===== config.mk =====
export PLATFORM = asap7
export DESIGN_NAME = seven_segment_scan_capture_flat
export DESIGN_NICKNAME = d
export VERILOG_FILES = /design/src/rtl/seven_segment_scan_capture_if.sv /design/src/rtl/seven_segment_scan_capture.sv /design/src/flat_wrapper.sv
export SDC_FILE = /design/constraint.sdc
export NUM_CORES = 1
export LEC_CHECK = 0
export BUFFER_PORTS_ARGS = -buffer_cell BUFx3_ASAP7_75t_R
export CORE_ASPECT_RATIO = 1.2
export CORE_MARGIN = 1.2
export CORE_UTILIZATION = 40
export CORNER = BC
export CTS_CLUSTER_DIAMETER = 15
export DETAILED_ROUTE_END_ITERATION = 8
export MAX_ROUTING_LAYER = M5
export RECOVER_POWER = 50
export SYNTH_ARGS = -nofsm -noshare
export SYNTH_HDL_FRONTEND = slang
export SYNTH_SLANG_ARGS = --single-unit

===== constraint.sdc =====
# times in ps, capacitances in fF
create_clock -name clk -period 300 [get_ports clk]
set_input_delay 60 -clock clk [delete_from_list [all_inputs] [get_ports clk]]
set_output_delay 60 -clock clk [all_outputs]
set_load 5 [all_outputs]

===== src/rtl/seven_segment_scan_capture_if.sv =====
// ---------------------------------------------------------------------------
// seven_segment_scan_capture_if
//
// Purpose:
//   Groups the multiplexed seven-segment display bus and the readback results
//   of the scan-capture monitor into one bundle.
//
// Signals:
//   seg_in       8         {dp,g,f,e,d,c,b,a}; 1 = segment lit
//   dig_sel      DIGITS    one-hot digit select; 1 = digit enabled
//   digits       4*DIGITS  captured hex values; digit i at [4i+3:4i]
//   dp           DIGITS    captured decimal point per digit
//   digit_valid  DIGITS    1 = last capture of that digit was a legal pattern
//   frame_done   1         1-cycle pulse once every digit has been captured
//   err          1         1-cycle pulse on illegal pattern or multi-hot select
//
// Modports:
//   master : display side, drives the bus and observes the results
//   slave  : the capture monitor
// ---------------------------------------------------------------------------
interface seven_segment_scan_capture_if #(
  parameter int DIGITS = 4
);

  logic [7:0]          seg_in;
  logic [DIGITS-1:0]   dig_sel;
  logic [4*DIGITS-1:0] digits;
  logic [DIGITS-1:0]   dp;
  logic [DIGITS-1:0]   digit_valid;
  logic                frame_done;
  logic                err;

  modport master (
    output seg_in, dig_sel,
    input  digits, dp, digit_valid, frame_done, err
  );

  modport slave (
    input  seg_in, dig_sel,
    output digits, dp, digit_valid, frame_done, err
  );

endinterface


===== src/rtl/seven_segment_scan_capture.sv =====
// ---------------------------------------------------------------------------
// seven_segment_scan_capture
//
// Purpose:
//   Watches a multiplexed seven-segment display bus, waits for each scan slot
//   to hold still for STABLE_CYCLES samples, then converts the lit pattern of
//   the selected digit back to its 4-bit hex value. Used as a readback monitor
//   next to a display driver or to sniff an external scanned display.
//
// Parameters:
//   DIGITS         number of multiplexed digits, 1..8
//   STABLE_CYCLES  identical consecutive samples needed before capture, 2..255
//
// Ports:
//   clk    input  system clock, rising edge
//   rst_n  input  asynchronous reset, active low
//   bus    slave modport of seven_segment_scan_capture_if
//            (seg_in, dig_sel in; digits, dp, digit_valid, frame_done, err out)
//
// Configuration:
//   SSD_CAPTURE_SYNC_EN  when defined, seg_in and dig_sel pass through 2-flop
//                        synchronisers (pin-to-capture = STABLE_CYCLES+2
//                        edges). When undefined the pins are sampled directly
//                        (STABLE_CYCLES edges); only safe for a bus generated
//                        in the clk domain.
// ---------------------------------------------------------------------------
module seven_segment_scan_capture #(
  parameter int DIGITS        = 4,
  parameter int STABLE_CYCLES = 8
) (
  input  logic                          clk,
  input  logic                          rst_n,
  seven_segment_scan_capture_if.slave   bus
);

  localparam int                SAMPLE_W  = DIGITS + 8;
  localparam logic [DIGITS-1:0] ALL_DIGITS = {DIGITS{1'b1}};

  typedef enum logic [1:0] {
    IDLE,
    SETTLE,
    HOLD
  } state_t;

  logic [7:0]          w_seg;
  logic [DIGITS-1:0]   w_sel;
  logic [SAMPLE_W-1:0] w_sample;
  logic [SAMPLE_W-1:0] r_prevSample;
  logic [7:0]          r_count;
  logic                w_same;
  logic                w_reach;
  logic                w_selZero;
  logic                w_oneHot;
  logic [4:0]          w_decoded;
  logic                w_legal;
  logic [3:0]          w_value;
  logic [DIGITS-1:0]   w_capBits;

  state_t              r_state;
  logic [4*DIGITS-1:0] r_digits;
  logic [DIGITS-1:0]   r_dp;
  logic [DIGITS-1:0]   r_digitValid;
  logic [DIGITS-1:0]   r_mask;
  logic                r_frameDone;
  logic                r_err;

`ifdef SSD_CAPTURE_SYNC_EN
  logic [7:0]        r_segMeta;
  logic [7:0]        r_segSync;
  logic [DIGITS-1:0] r_selMeta;
  logic [DIGITS-1:0] r_selSync;

  // The display bus may come from another clock domain, so both the segment
  // lines and the digit selects are brought in through two flops before any
  // comparison or decoding looks at them.
  always_ff @(posedge clk or negedge rst_n) begin
    if (!rst_n) begin
      r_segMeta <= '0;
      r_segSync <= '0;
      r_selMeta <= '0;
      r_selSync <= '0;
    end else begin
      r_segMeta <= bus.seg_in;
      r_segSync <= r_segMeta;
      r_selMeta <= bus.dig_sel;
      r_selSync <= r_selMeta;
    end
  end

  assign w_seg = r_segSync;
  assign w_sel = r_selSync;
`else
  assign w_seg = bus.seg_in;
  assign w_sel = bus.dig_sel;
`endif

  // Map a lit pattern back to its hex digit. Bit 4 of the result flags a
  // recognised pattern; anything outside the sixteen glyphs decodes to 0.
  function automatic logic [4:0] decodeSeg(input logic [6:0] pattern);
    logic [4:0] result;
    case (pattern)
      7'h3F:   result = {1'b1, 4'h0};
      7'h06:   result = {1'b1, 4'h1};
      7'h5B:   result = {1'b1, 4'h2};
      7'h4F:   result = {1'b1, 4'h3};
      7'h66:   result = {1'b1, 4'h4};
      7'h6D:   result = {1'b1, 4'h5};
      7'h7D:   result = {1'b1, 4'h6};
      7'h07:   result = {1'b1, 4'h7};
      7'h7F:   result = {1'b1, 4'h8};
      7'h6F:   result = {1'b1, 4'h9};
      7'h77:   result = {1'b1, 4'hA};
      7'h7C:   result = {1'b1, 4'hB};
      7'h39:   result = {1'b1, 4'hC};
      7'h5E:   result = {1'b1, 4'hD};
      7'h79:   result = {1'b1, 4'hE};
      7'h71:   result = {1'b1, 4'hF};
      default: result = 5'b0_0000;
    endcase
    return result;
  endfunction

  assign w_sample  = {w_sel, w_seg};
  assign w_same    = (w_sample == r_prevSample);
  // The capture edge is the one on which the count would step up to
  // STABLE_CYCLES, i.e. STABLE_CYCLES edges after the sample first appeared.
  assign w_reach   = w_same && (r_count == 8'(STABLE_CYCLES - 1));
  assign w_selZero = (w_sel == '0);
  assign w_oneHot  = !w_selZero && ((w_sel & (w_sel - DIGITS'(1))) == '0);
  assign w_decoded = decodeSeg(w_seg[6:0]);
  assign w_legal   = w_decoded[4];
  assign w_value   = w_decoded[3:0];
  assign w_capBits = (r_state == SETTLE && w_reach && w_oneHot) ? w_sel : '0;

  // Stability tracker: remembers the previous sample and counts how many
  // edges in a row it has stayed the same. Any change restarts the count, and
  // the count parks at STABLE_CYCLES so a long-held slot never wraps around.
  always_ff @(posedge clk or negedge rst_n) begin
    if (!rst_n) begin
      r_prevSample <= '0;
      r_count      <= '0;
    end else begin
      r_prevSample <= w_sample;
      if (!w_same) begin
        r_count <= '0;
      end else if (r_count != 8'(STABLE_CYCLES)) begin
        r_count <= r_count + 8'd1;
      end
    end
  end

  // Scan FSM with all visible outputs registered here. IDLE rides out the
  // blanking gap, SETTLE waits for the slot to become stable and then
  // captures (or flags a multi-hot select), and HOLD ignores the rest of the
  // slot so each stable slot produces exactly one capture. The captured mask
  // tracks which digits have been seen; once full it raises frame_done and
  // restarts, keeping any capture from that same edge in the fresh mask.
  always_ff @(posedge clk or negedge rst_n) begin
    if (!rst_n) begin
      r_state      <= IDLE;
      r_digits     <= '0;
      r_dp         <= '0;
      r_digitValid <= '0;
      r_mask       <= '0;
      r_frameDone  <= 1'b0;
      r_err        <= 1'b0;
    end else begin
      r_err       <= 1'b0;
      r_frameDone <= (r_mask == ALL_DIGITS);
      r_mask      <= ((r_mask == ALL_DIGITS) ? '0 : r_mask) | w_capBits;

      case (r_state)
        IDLE: begin
          if (!w_selZero) begin
            r_state <= SETTLE;
          end
        end

        SETTLE: begin
          if (w_selZero) begin
            r_state <= IDLE;
          end else if (w_reach) begin
            r_state <= HOLD;
            if (w_oneHot) begin
              for (int i = 0; i < DIGITS; i++) begin
                if (w_sel[i]) begin
                  r_digits[4*i +: 4] <= w_legal ? w_value : 4'h0;
                  r_dp[i]            <= w_seg[7];
                  r_digitValid[i]    <= w_legal;
                end
              end
              r_err <= !w_legal;
            end else begin
              r_err <= 1'b1;
            end
          end
        end

        HOLD: begin
          if (!w_same) begin
            r_state <= w_selZero ? IDLE : SETTLE;
          end
        end

        default: r_state <= IDLE;
      endcase
    end
  end

  assign bus.digits      = r_digits;
  assign bus.dp          = r_dp;
  assign bus.digit_valid = r_digitValid;
  assign bus.frame_done  = r_frameDone;
  assign bus.err         = r_err;

endmodule


===== src/flat_wrapper.sv =====
// flat-port wrapper written by rule: the top's interface ports become plain ports
module seven_segment_scan_capture_flat 
#(
  parameter int DIGITS        = 4,
  parameter int STABLE_CYCLES = 8
)
  (clk, rst_n, bus_seg_in, bus_dig_sel, bus_digits, bus_dp, bus_digit_valid, bus_frame_done, bus_err);
  seven_segment_scan_capture_if #(.DIGITS(DIGITS)) bus_i ();
  input  logic clk;
  input  logic rst_n;
  input wire logic [$bits(bus_i.seg_in)-1:0] bus_seg_in;
  input wire logic [$bits(bus_i.dig_sel)-1:0] bus_dig_sel;
  output wire logic [$bits(bus_i.digits)-1:0] bus_digits;
  output wire logic [$bits(bus_i.dp)-1:0] bus_dp;
  output wire logic [$bits(bus_i.digit_valid)-1:0] bus_digit_valid;
  output wire logic [$bits(bus_i.frame_done)-1:0] bus_frame_done;
  output wire logic [$bits(bus_i.err)-1:0] bus_err;
  assign bus_i.seg_in = bus_seg_in;
  assign bus_i.dig_sel = bus_dig_sel;
  assign bus_digits = bus_i.digits;
  assign bus_dp = bus_i.dp;
  assign bus_digit_valid = bus_i.digit_valid;
  assign bus_frame_done = bus_i.frame_done;
  assign bus_err = bus_i.err;
  seven_segment_scan_capture #(.DIGITS(DIGITS), .STABLE_CYCLES(STABLE_CYCLES)) u_core (.clk(clk), .rst_n(rst_n), .bus(bus_i));
endmodule

==> metrics.txt, run 1 <==
status=finished, final reports clean; clock slew at reported path FFs=21 ps; synth unique cells=30; Final ANT Viol Nets=0; gpl congestion=0.563; nets=377; I/O Buffers=39; syn_area_per_cell=0.146 um2; Filler cells=515; Worst path depth=6; Initial Util=41.1%; htree depth=2; Pre-antenna DRT Iters=2; CTS tree=done; Post-CTS Hold Buffers=0; top post-synthesis cells by area=DFFASRHQNx1 (49%), OA21x2 (6.1%), INVx1 (4.8%), NAND2x1 (4.8%), XOR2x2 (3.6%); maximum vdd drop=3100 uV; CP Capture Type=register; Final Max Tran Viols=0; Final Cell Area=47.9 um2; grt ovf=0; HPWL Detailed=539 um; Crit path max-delay family=simple AND/OR/NAND/NOR gates; vias in the first global route=2452; post-synth design cell area=40.2 um2; Critical-path top delay cell=OR5x2; power per standard cell area=7900 nW/um2; Yosys warning total=1; final setup skew=2.76 ps; cell count of the worst reg-to-reg path=6; Core Area=98.0 um2; largest net degree at the start of global routing=53; Worst EP arrival=273 ps; initial DRC count=81; Setup CP Type=reg2reg; sequential area share after synthesis=49.0%; Die X=11.6 um; die area=155 um2; setup violators final=0; post-synthesis cell count=275; number of vias per cell=6.07; maxcap violations=0; Reg area=19.7 um2; final wirelength=715 um; total clock buffers created by CTS=5; worst rel slew slack=42.5%; worst-path cell chain=AND4x1 > AND4x2 > NAND3x1 > OR5x2 > NAND2x1 > OA21x2; Util after Layout=48.8%; multi-input logic area=17.4 um2; clock root buffer=BUFx4; RSZ-0062 raised after global routing=false; crit path launch type=register; Antenna diodes=0; Tcrit/Tclk final=80.3%; Post-CTS Setup Inserts=0; Hold Path Stages=1; Final Hold Fails=0; Ports=40; first-pass GRT wire length=1.17 mm; row cnt=40; per-cell routed wire length=1.61 um; data required time of the worst path=332 ps; Synth top area share=49.0%; worst path bufs/invs=0; async set-reset flop share out of synthesis=100%; pre-CTS setup slack=42.7 ps; worst-margin pin slew=184 ps; clock latency on the worst-skew pair=44 ps; largest stage delay on the critical path=62 ps; number of clock sinks=52; final worst slack=59.1 ps; Hold Crit Class=in2reg; GRT Util Overall=7.57%; area of placed instances=47.2 um2; die height=13.4 um; Tmin final=241 ps; Lkg Pwr=0.0268 uW; Synth-to-Final Area Change=19.0%; critical path peak fanout=13; leading area contributor after synthesis=DFFASRHQNx1; setup TNS=0 ps; Max Buffers Root-to-Sink=2; FMAX=4150 MHz; ys flop type=DFFASRHQNx1; #FFs+latches synth=52; via count of the routed design=2696; DRC Markers=0; Post-CTS Resized=0; layout cell share with drive strength beyond 1=29.1%
-- routing by layer --
metal  track usage, %  wire length [um]
M2               13.6               293
M3               11.4               348
M4               1.84                58
M5               1.59                15
M6                  -                 0
M7                  -                 0
-- area by class of cell --
cell class | count | area share [%]
clock buffers | 6 | 1.43
clock inverters | 2 | 0.366
inverters | 44 | 4.02
multi-input cells | 167 | 36.3
flip-flops and latches | 52 | 41.2
well taps | 80 | 4.88
tie cells | 52 | 4.75
repair buffers | 41 | 7.10
-- through the flow --
stage                     instances  hold slack [ps]  total power, uW
after global routing            444             16.7              392
after detailed placement        436             38.1              239
after floorplan                 326             36.2              225
after global placement          436             38.2              239
final                           444             18.7              378
after CTS                       444             14.8              382
-- power by group --
| part | leakage [uW] | switching, uW | internal (uW) |
|---|---|---|---|
| Combinational | 0.0204 | 34.6 | 19.4 |
| Clock | 0.000663 | 85.9 | 59.9 |
| Sequential | 0.00577 | 1.72 | 177 |
| Total | 0.0268 | 122 | 256 |
-- cell usage after synthesis, types with 2 or more instances --
cell type,number
AOI21x1,2
AND4x1,12
AND3x1,16
BUFx4f,4
OR4x1,6
OR2x2,3
OAI21x1,7
NAND2x1,22
INVx1,44
OR3x1,7
BUFx6f,3
BUFx2,4
XOR2x1,5
AND5x1,5
NAND3x1,2
AO32x1,3
XOR2x2,9
NOR2x1,5
DFFASRHQNx1,52
AO21x1,15
OA211x2,3
AND2x2,15
OA21x2,24
-- worst reg2reg max path, stage delays in order (launching register included) --
cell and delay, ps:
DFFASRHQNx1 53, AND4x1 33, AND4x2 33, NAND3x1 14, OR5x2 62, NAND2x1 18
OA21x2 17
-- state kept, by name, indices dropped and copies added, names as in the netlist --
register and flops:
u_core.r_mask 4, u_core.r_state 2, u_core.bus.digit_valid 4, u_core.r_count 8, u_core.bus.dp 4, u_core.bus.digits 16, u_core.r_prevSample 12, u_core.bus.err 1
u_core.bus.frame_done 1
-- layout by cell type (no fill, tap or decap), types with 2 or more instances in the layout --
cell and n:
AND2x2 15, AND3x1 16, AND4x1 12, AND5x1 5, AO21x1 15, AO32x1 3, AOI21x1 2, BUFx2 13
BUFx3 28, BUFx4 5, DFFASRHQNx1 52, INVx1 44, NAND2x1 22, NAND3x1 2, NOR2x1 5, OA211x2 3
OA21x2 24, OAI21x1 7, OR2x2 3, OR3x1 7, OR4x1 6, TIEHIx1 52, XOR2x1 5, XOR2x2 9
-- path summary, 6_finish.rpt --
path | startpoint | to | slack, ps
hold reg to reg | u_core.r_mask[2]$_DFF_PN0_ | u_core.r_mask[2]$_DFF_PN0_ | 38
hold / removal | bus_dig_sel[1] | u_core.r_prevSample[9]$_DFF_PN0_ | 19
setup reg to reg | u_core.r_count[4]$_DFFE_PN0P_ | u_core.bus.digits[8]$_DFFE_PN0P_ | 59
min in group asynchronous | rst_n | u_core.bus.digits[3]$_DFFE_PN0P_ | 42
setup / recovery | u_core.r_count[4]$_DFFE_PN0P_ | u_core.bus.digits[8]$_DFFE_PN0P_ | 59
max in group asynchronous | rst_n | u_core.r_prevSample[1]$_DFF_PN0_ | 213
-- logic make-up (layout without fill, tap and decap cells) --
| group | count (synthesis) | in the layout | share of synthesized area [%] |
|---|---|---|---|
| compound gates | 55 | 55 | 14.1 |
| xor+xnor | 14 | 14 | 5.76 |
| fa+ha+maj | 1 | 1 | 0.326 |
| buf+inv | 55 | 93 | 7.76 |
| flops | 52 | 52 | 49.0 |
| other cells | 1 | 52 | 0.109 |
| simple gates | 97 | 97 | 22.9 |
Note: power is estimated with default switching activity, not from simulation.
==> inputs of run 2 (changes only) <==
==> constraint.sdc (replaced) <==
# times in ps, capacitances in fF
create_clock -name clk -period 215 [get_ports clk]
set_input_delay 43 -clock clk [delete_from_list [all_inputs] [get_ports clk]]
set_output_delay 43 -clock clk [all_outputs]
set_load 5 [all_outputs]
==> metrics.txt, run 2 (synthesized netlist as in run 1, its figures left out) <==
I/O Buffers=39 (unchanged); wl on M2=321 um (was 293 um); setup TNS=0 ps (unchanged); Final Max Tran Viols=0 (unchanged); total clock buffers created by CTS=5 (unchanged); critical path peak fanout=6 (was 13); Antenna diodes=0 (unchanged); Final Hold Fails=0 (unchanged); maximum vdd drop=3660 uV (was 3100 uV); Tmin final=212 ps (was 241 ps); data required time of the worst path=248 ps (was 332 ps); clock latency on the worst-skew pair=46 ps (was 44 ps); Core Area=98.0 um2 (unchanged); per-cell routed wire length=1.60 um (was 1.61 um); via count of the routed design=2831 (was 2696); part of the power in registers=46.5% (was 47.2%); worst-path cell chain=AND4x1 > AND4x2 > NAND3x1 > OR5x2 > BUFx6f > NAND2x1 > OA21x2 (was AND4x1 > AND4x2 > NAND3x1 > OR5x2 > NAND2x1 > OA21x2); Max Buffers Root-to-Sink=2 (unchanged); clock power share=36.4% (was 38.6%); Worst Setup SP=u_core.r_count[7]$_DFFE_PN0P_ (was u_core.r_count[4]$_DFFE_PN0P_); max FFs per register=16 (unchanged); htree depth=2 (unchanged); CP Capture Type=register (unchanged); Tcrit/Tclk final=98.7% (was 80.3%); clock slew at reported path FFs=23 ps (was 21 ps); clock root buffer=BUFx4 (unchanged); number of vias per cell=5.81 (was 6.07); layout cell share with drive strength beyond 1=36.6% (was 29.1%); final setup skew=3.42 ps (was 2.76 ps); setup violators final=0 (unchanged); Lkg Pwr=0.0316 uW (was 0.0268 uW); HPWL Detailed=588 um (was 539 um); Final ANT Viol Nets=0 (unchanged); FF-to-FF Start=u_core.r_count[7]$_DFFE_PN0P_ (was u_core.r_count[4]$_DFFE_PN0P_); crit path launch type=register (unchanged); Pre-antenna DRT Iters=3 (was 2); Reg2Reg Setup Slack=3 ps (was 59 ps); die height=13.4 um (unchanged); Filler cells=572 (was 515); Final Cell Area=51.8 um2 (was 47.9 um2); final wirelength=778 um (was 715 um); power per standard cell area=10300 nW/um2 (was 7900 nW/um2); Synth-to-Final Area Change=28.9% (was 19.0%); wire length on M3=389 um (was 348 um); Setup CP Type=reg2reg (unchanged); Crit path max-delay family=simple AND/OR/NAND/NOR gates (unchanged); nets=420 (was 377); HP Start=bus_dig_sel[1] (unchanged); Util after Layout=52.9% (was 48.8%); Comb pwr share=17.1% (was 14.3%); maxcap violations=0 (unchanged); Pwr Total=535 uW (was 378 uW); worst rel slew slack=45.6% (was 42.5%); initial DRC count=62 (was 81); WL M4=48 um (was 58 um); largest stage delay on the critical path=47 ps (was 62 ps); Crit Reg-Reg Endpoint=u_core.bus.digits[10]$_DFFE_PN0P_ (was u_core.bus.digits[8]$_DFFE_PN0P_); most common cell after layout, fill and taps aside=BUFx3; status=finished, final reports clean (unchanged); Die X=11.6 um (unchanged); vias in the first global route=2706 (was 2452); Critical-path top delay cell=DFFASRHQNx1 (was OR5x2); row cnt=40 (unchanged); internal cell power=352 uW (was 256 uW); grt ovf=0 (unchanged); first-pass GRT wire length=1.27 mm (was 1.17 mm); Hold Path End=u_core.r_prevSample[9]$_DFF_PN0_ (unchanged); GRT Util Overall=8.17% (was 7.57%); Hold Crit Class=in2reg (unchanged); DRC Markers=0 (unchanged); Initial Util=41.1% (unchanged); Worst EP arrival=245 ps (was 273 ps); sw frac=34.2% (was 32.3%); worst path bufs/invs=1 (was 0); Ports=40 (unchanged); most frequent cells in the layout=BUFx3 (62), DFFASRHQNx1 (52), TIEHIx1 (52) (was DFFASRHQNx1 (52), TIEHIx1 (52), INVx1 (44)); Psw=183 uW (was 122 uW); Hold Path Stages=2 (was 1); multi-input logic area=17.4 um2 (unchanged); die area=155 um2 (unchanged); worst-margin pin slew=174 ps (was 184 ps); area of placed instances=50.7 um2 (was 47.2 um2); hold slack=8.77 ps (was 18.7 ps); number of clock sinks=52 (unchanged); FMAX=4710 MHz (was 4150 MHz); RSZ-0062 raised after global routing=true (was false); CTS tree=done (unchanged); gpl congestion=0.565 (was 0.563); largest net degree at the start of global routing=53 (unchanged); Reg area=19.7 um2 (unchanged); cell count of the worst reg-to-reg path=7 (was 6)
-- run 2: power groups by stage --
stage	Clock, uW	Combinational (uW)	Sequential, uW
global placement	0	91.9	257
detailed placement	0	92.2	257
finish	195	91.4	249
floorplan	0	57.8	256
global route	208	96.4	249
CTS	198	93.9	249
-- run 2: how the worst max path moves through the flow --
stage	to	slack, ps	cells past startpoint
after global placement	u_core.bus.digit_valid[1]$_DFFE_PN0P_	-4	8
after detailed placement	u_core.bus.digits[9]$_DFFE_PN0P_	-6	8
after floorplan	u_core.bus.digit_valid[2]$_DFFE_PN0P_	-4	7
after CTS	u_core.bus.digits[10]$_DFFE_PN0P_	2	7
final	u_core.bus.digits[10]$_DFFE_PN0P_	3	7
after global routing	u_core.bus.digits[11]$_DFFE_PN0P_	-2	7
-- run 2: cell type report --
type,instances,area share [%]
inverters,44,3.71
multi-input cells,167,33.5
clock inverters,3,0.506
flip-flops and latches,52,38.0
tie cells,52,4.39
repair buffers,84,14.4
well taps,80,4.50
clock buffers,5,0.985
-- run 2: stage by stage --
step           instances  worst slack (ps)
2_1_floorplan        326             -4.43
3_3_place_gp         471             -4.19
3_5_place_dp         471             -5.52
4_1_cts              484              2.29
5_1_grt              487             -2.14
6_report             487              2.69
-- run 2: timing repair --
item                                    in CTS  in global routing
gates resized for setup                      0                  1
setup buffers                                1                  2
pin swaps                                    1                  2
cloned                                       0                  1
hold buffers                                 4                  0
endpoints found under the setup margin       7                 11
endpoints found under the hold margin        4                  0
-- run 2: per-layer routing --
| metal | global-route usage, % | up-vias | part of all wire [%] |
|---|---|---|---|
| M7 | - | - | 0 |
| M6 | - | 0 | 0 |
| M5 | 1.77 | 0 | 2.3 |
| M4 | 1.84 | 21 | 6.2 |
| M3 | 12.7 | 118 | 50 |
| M2 | 14.3 | 1571 | 41 |
| M1 | - | 1121 | - |
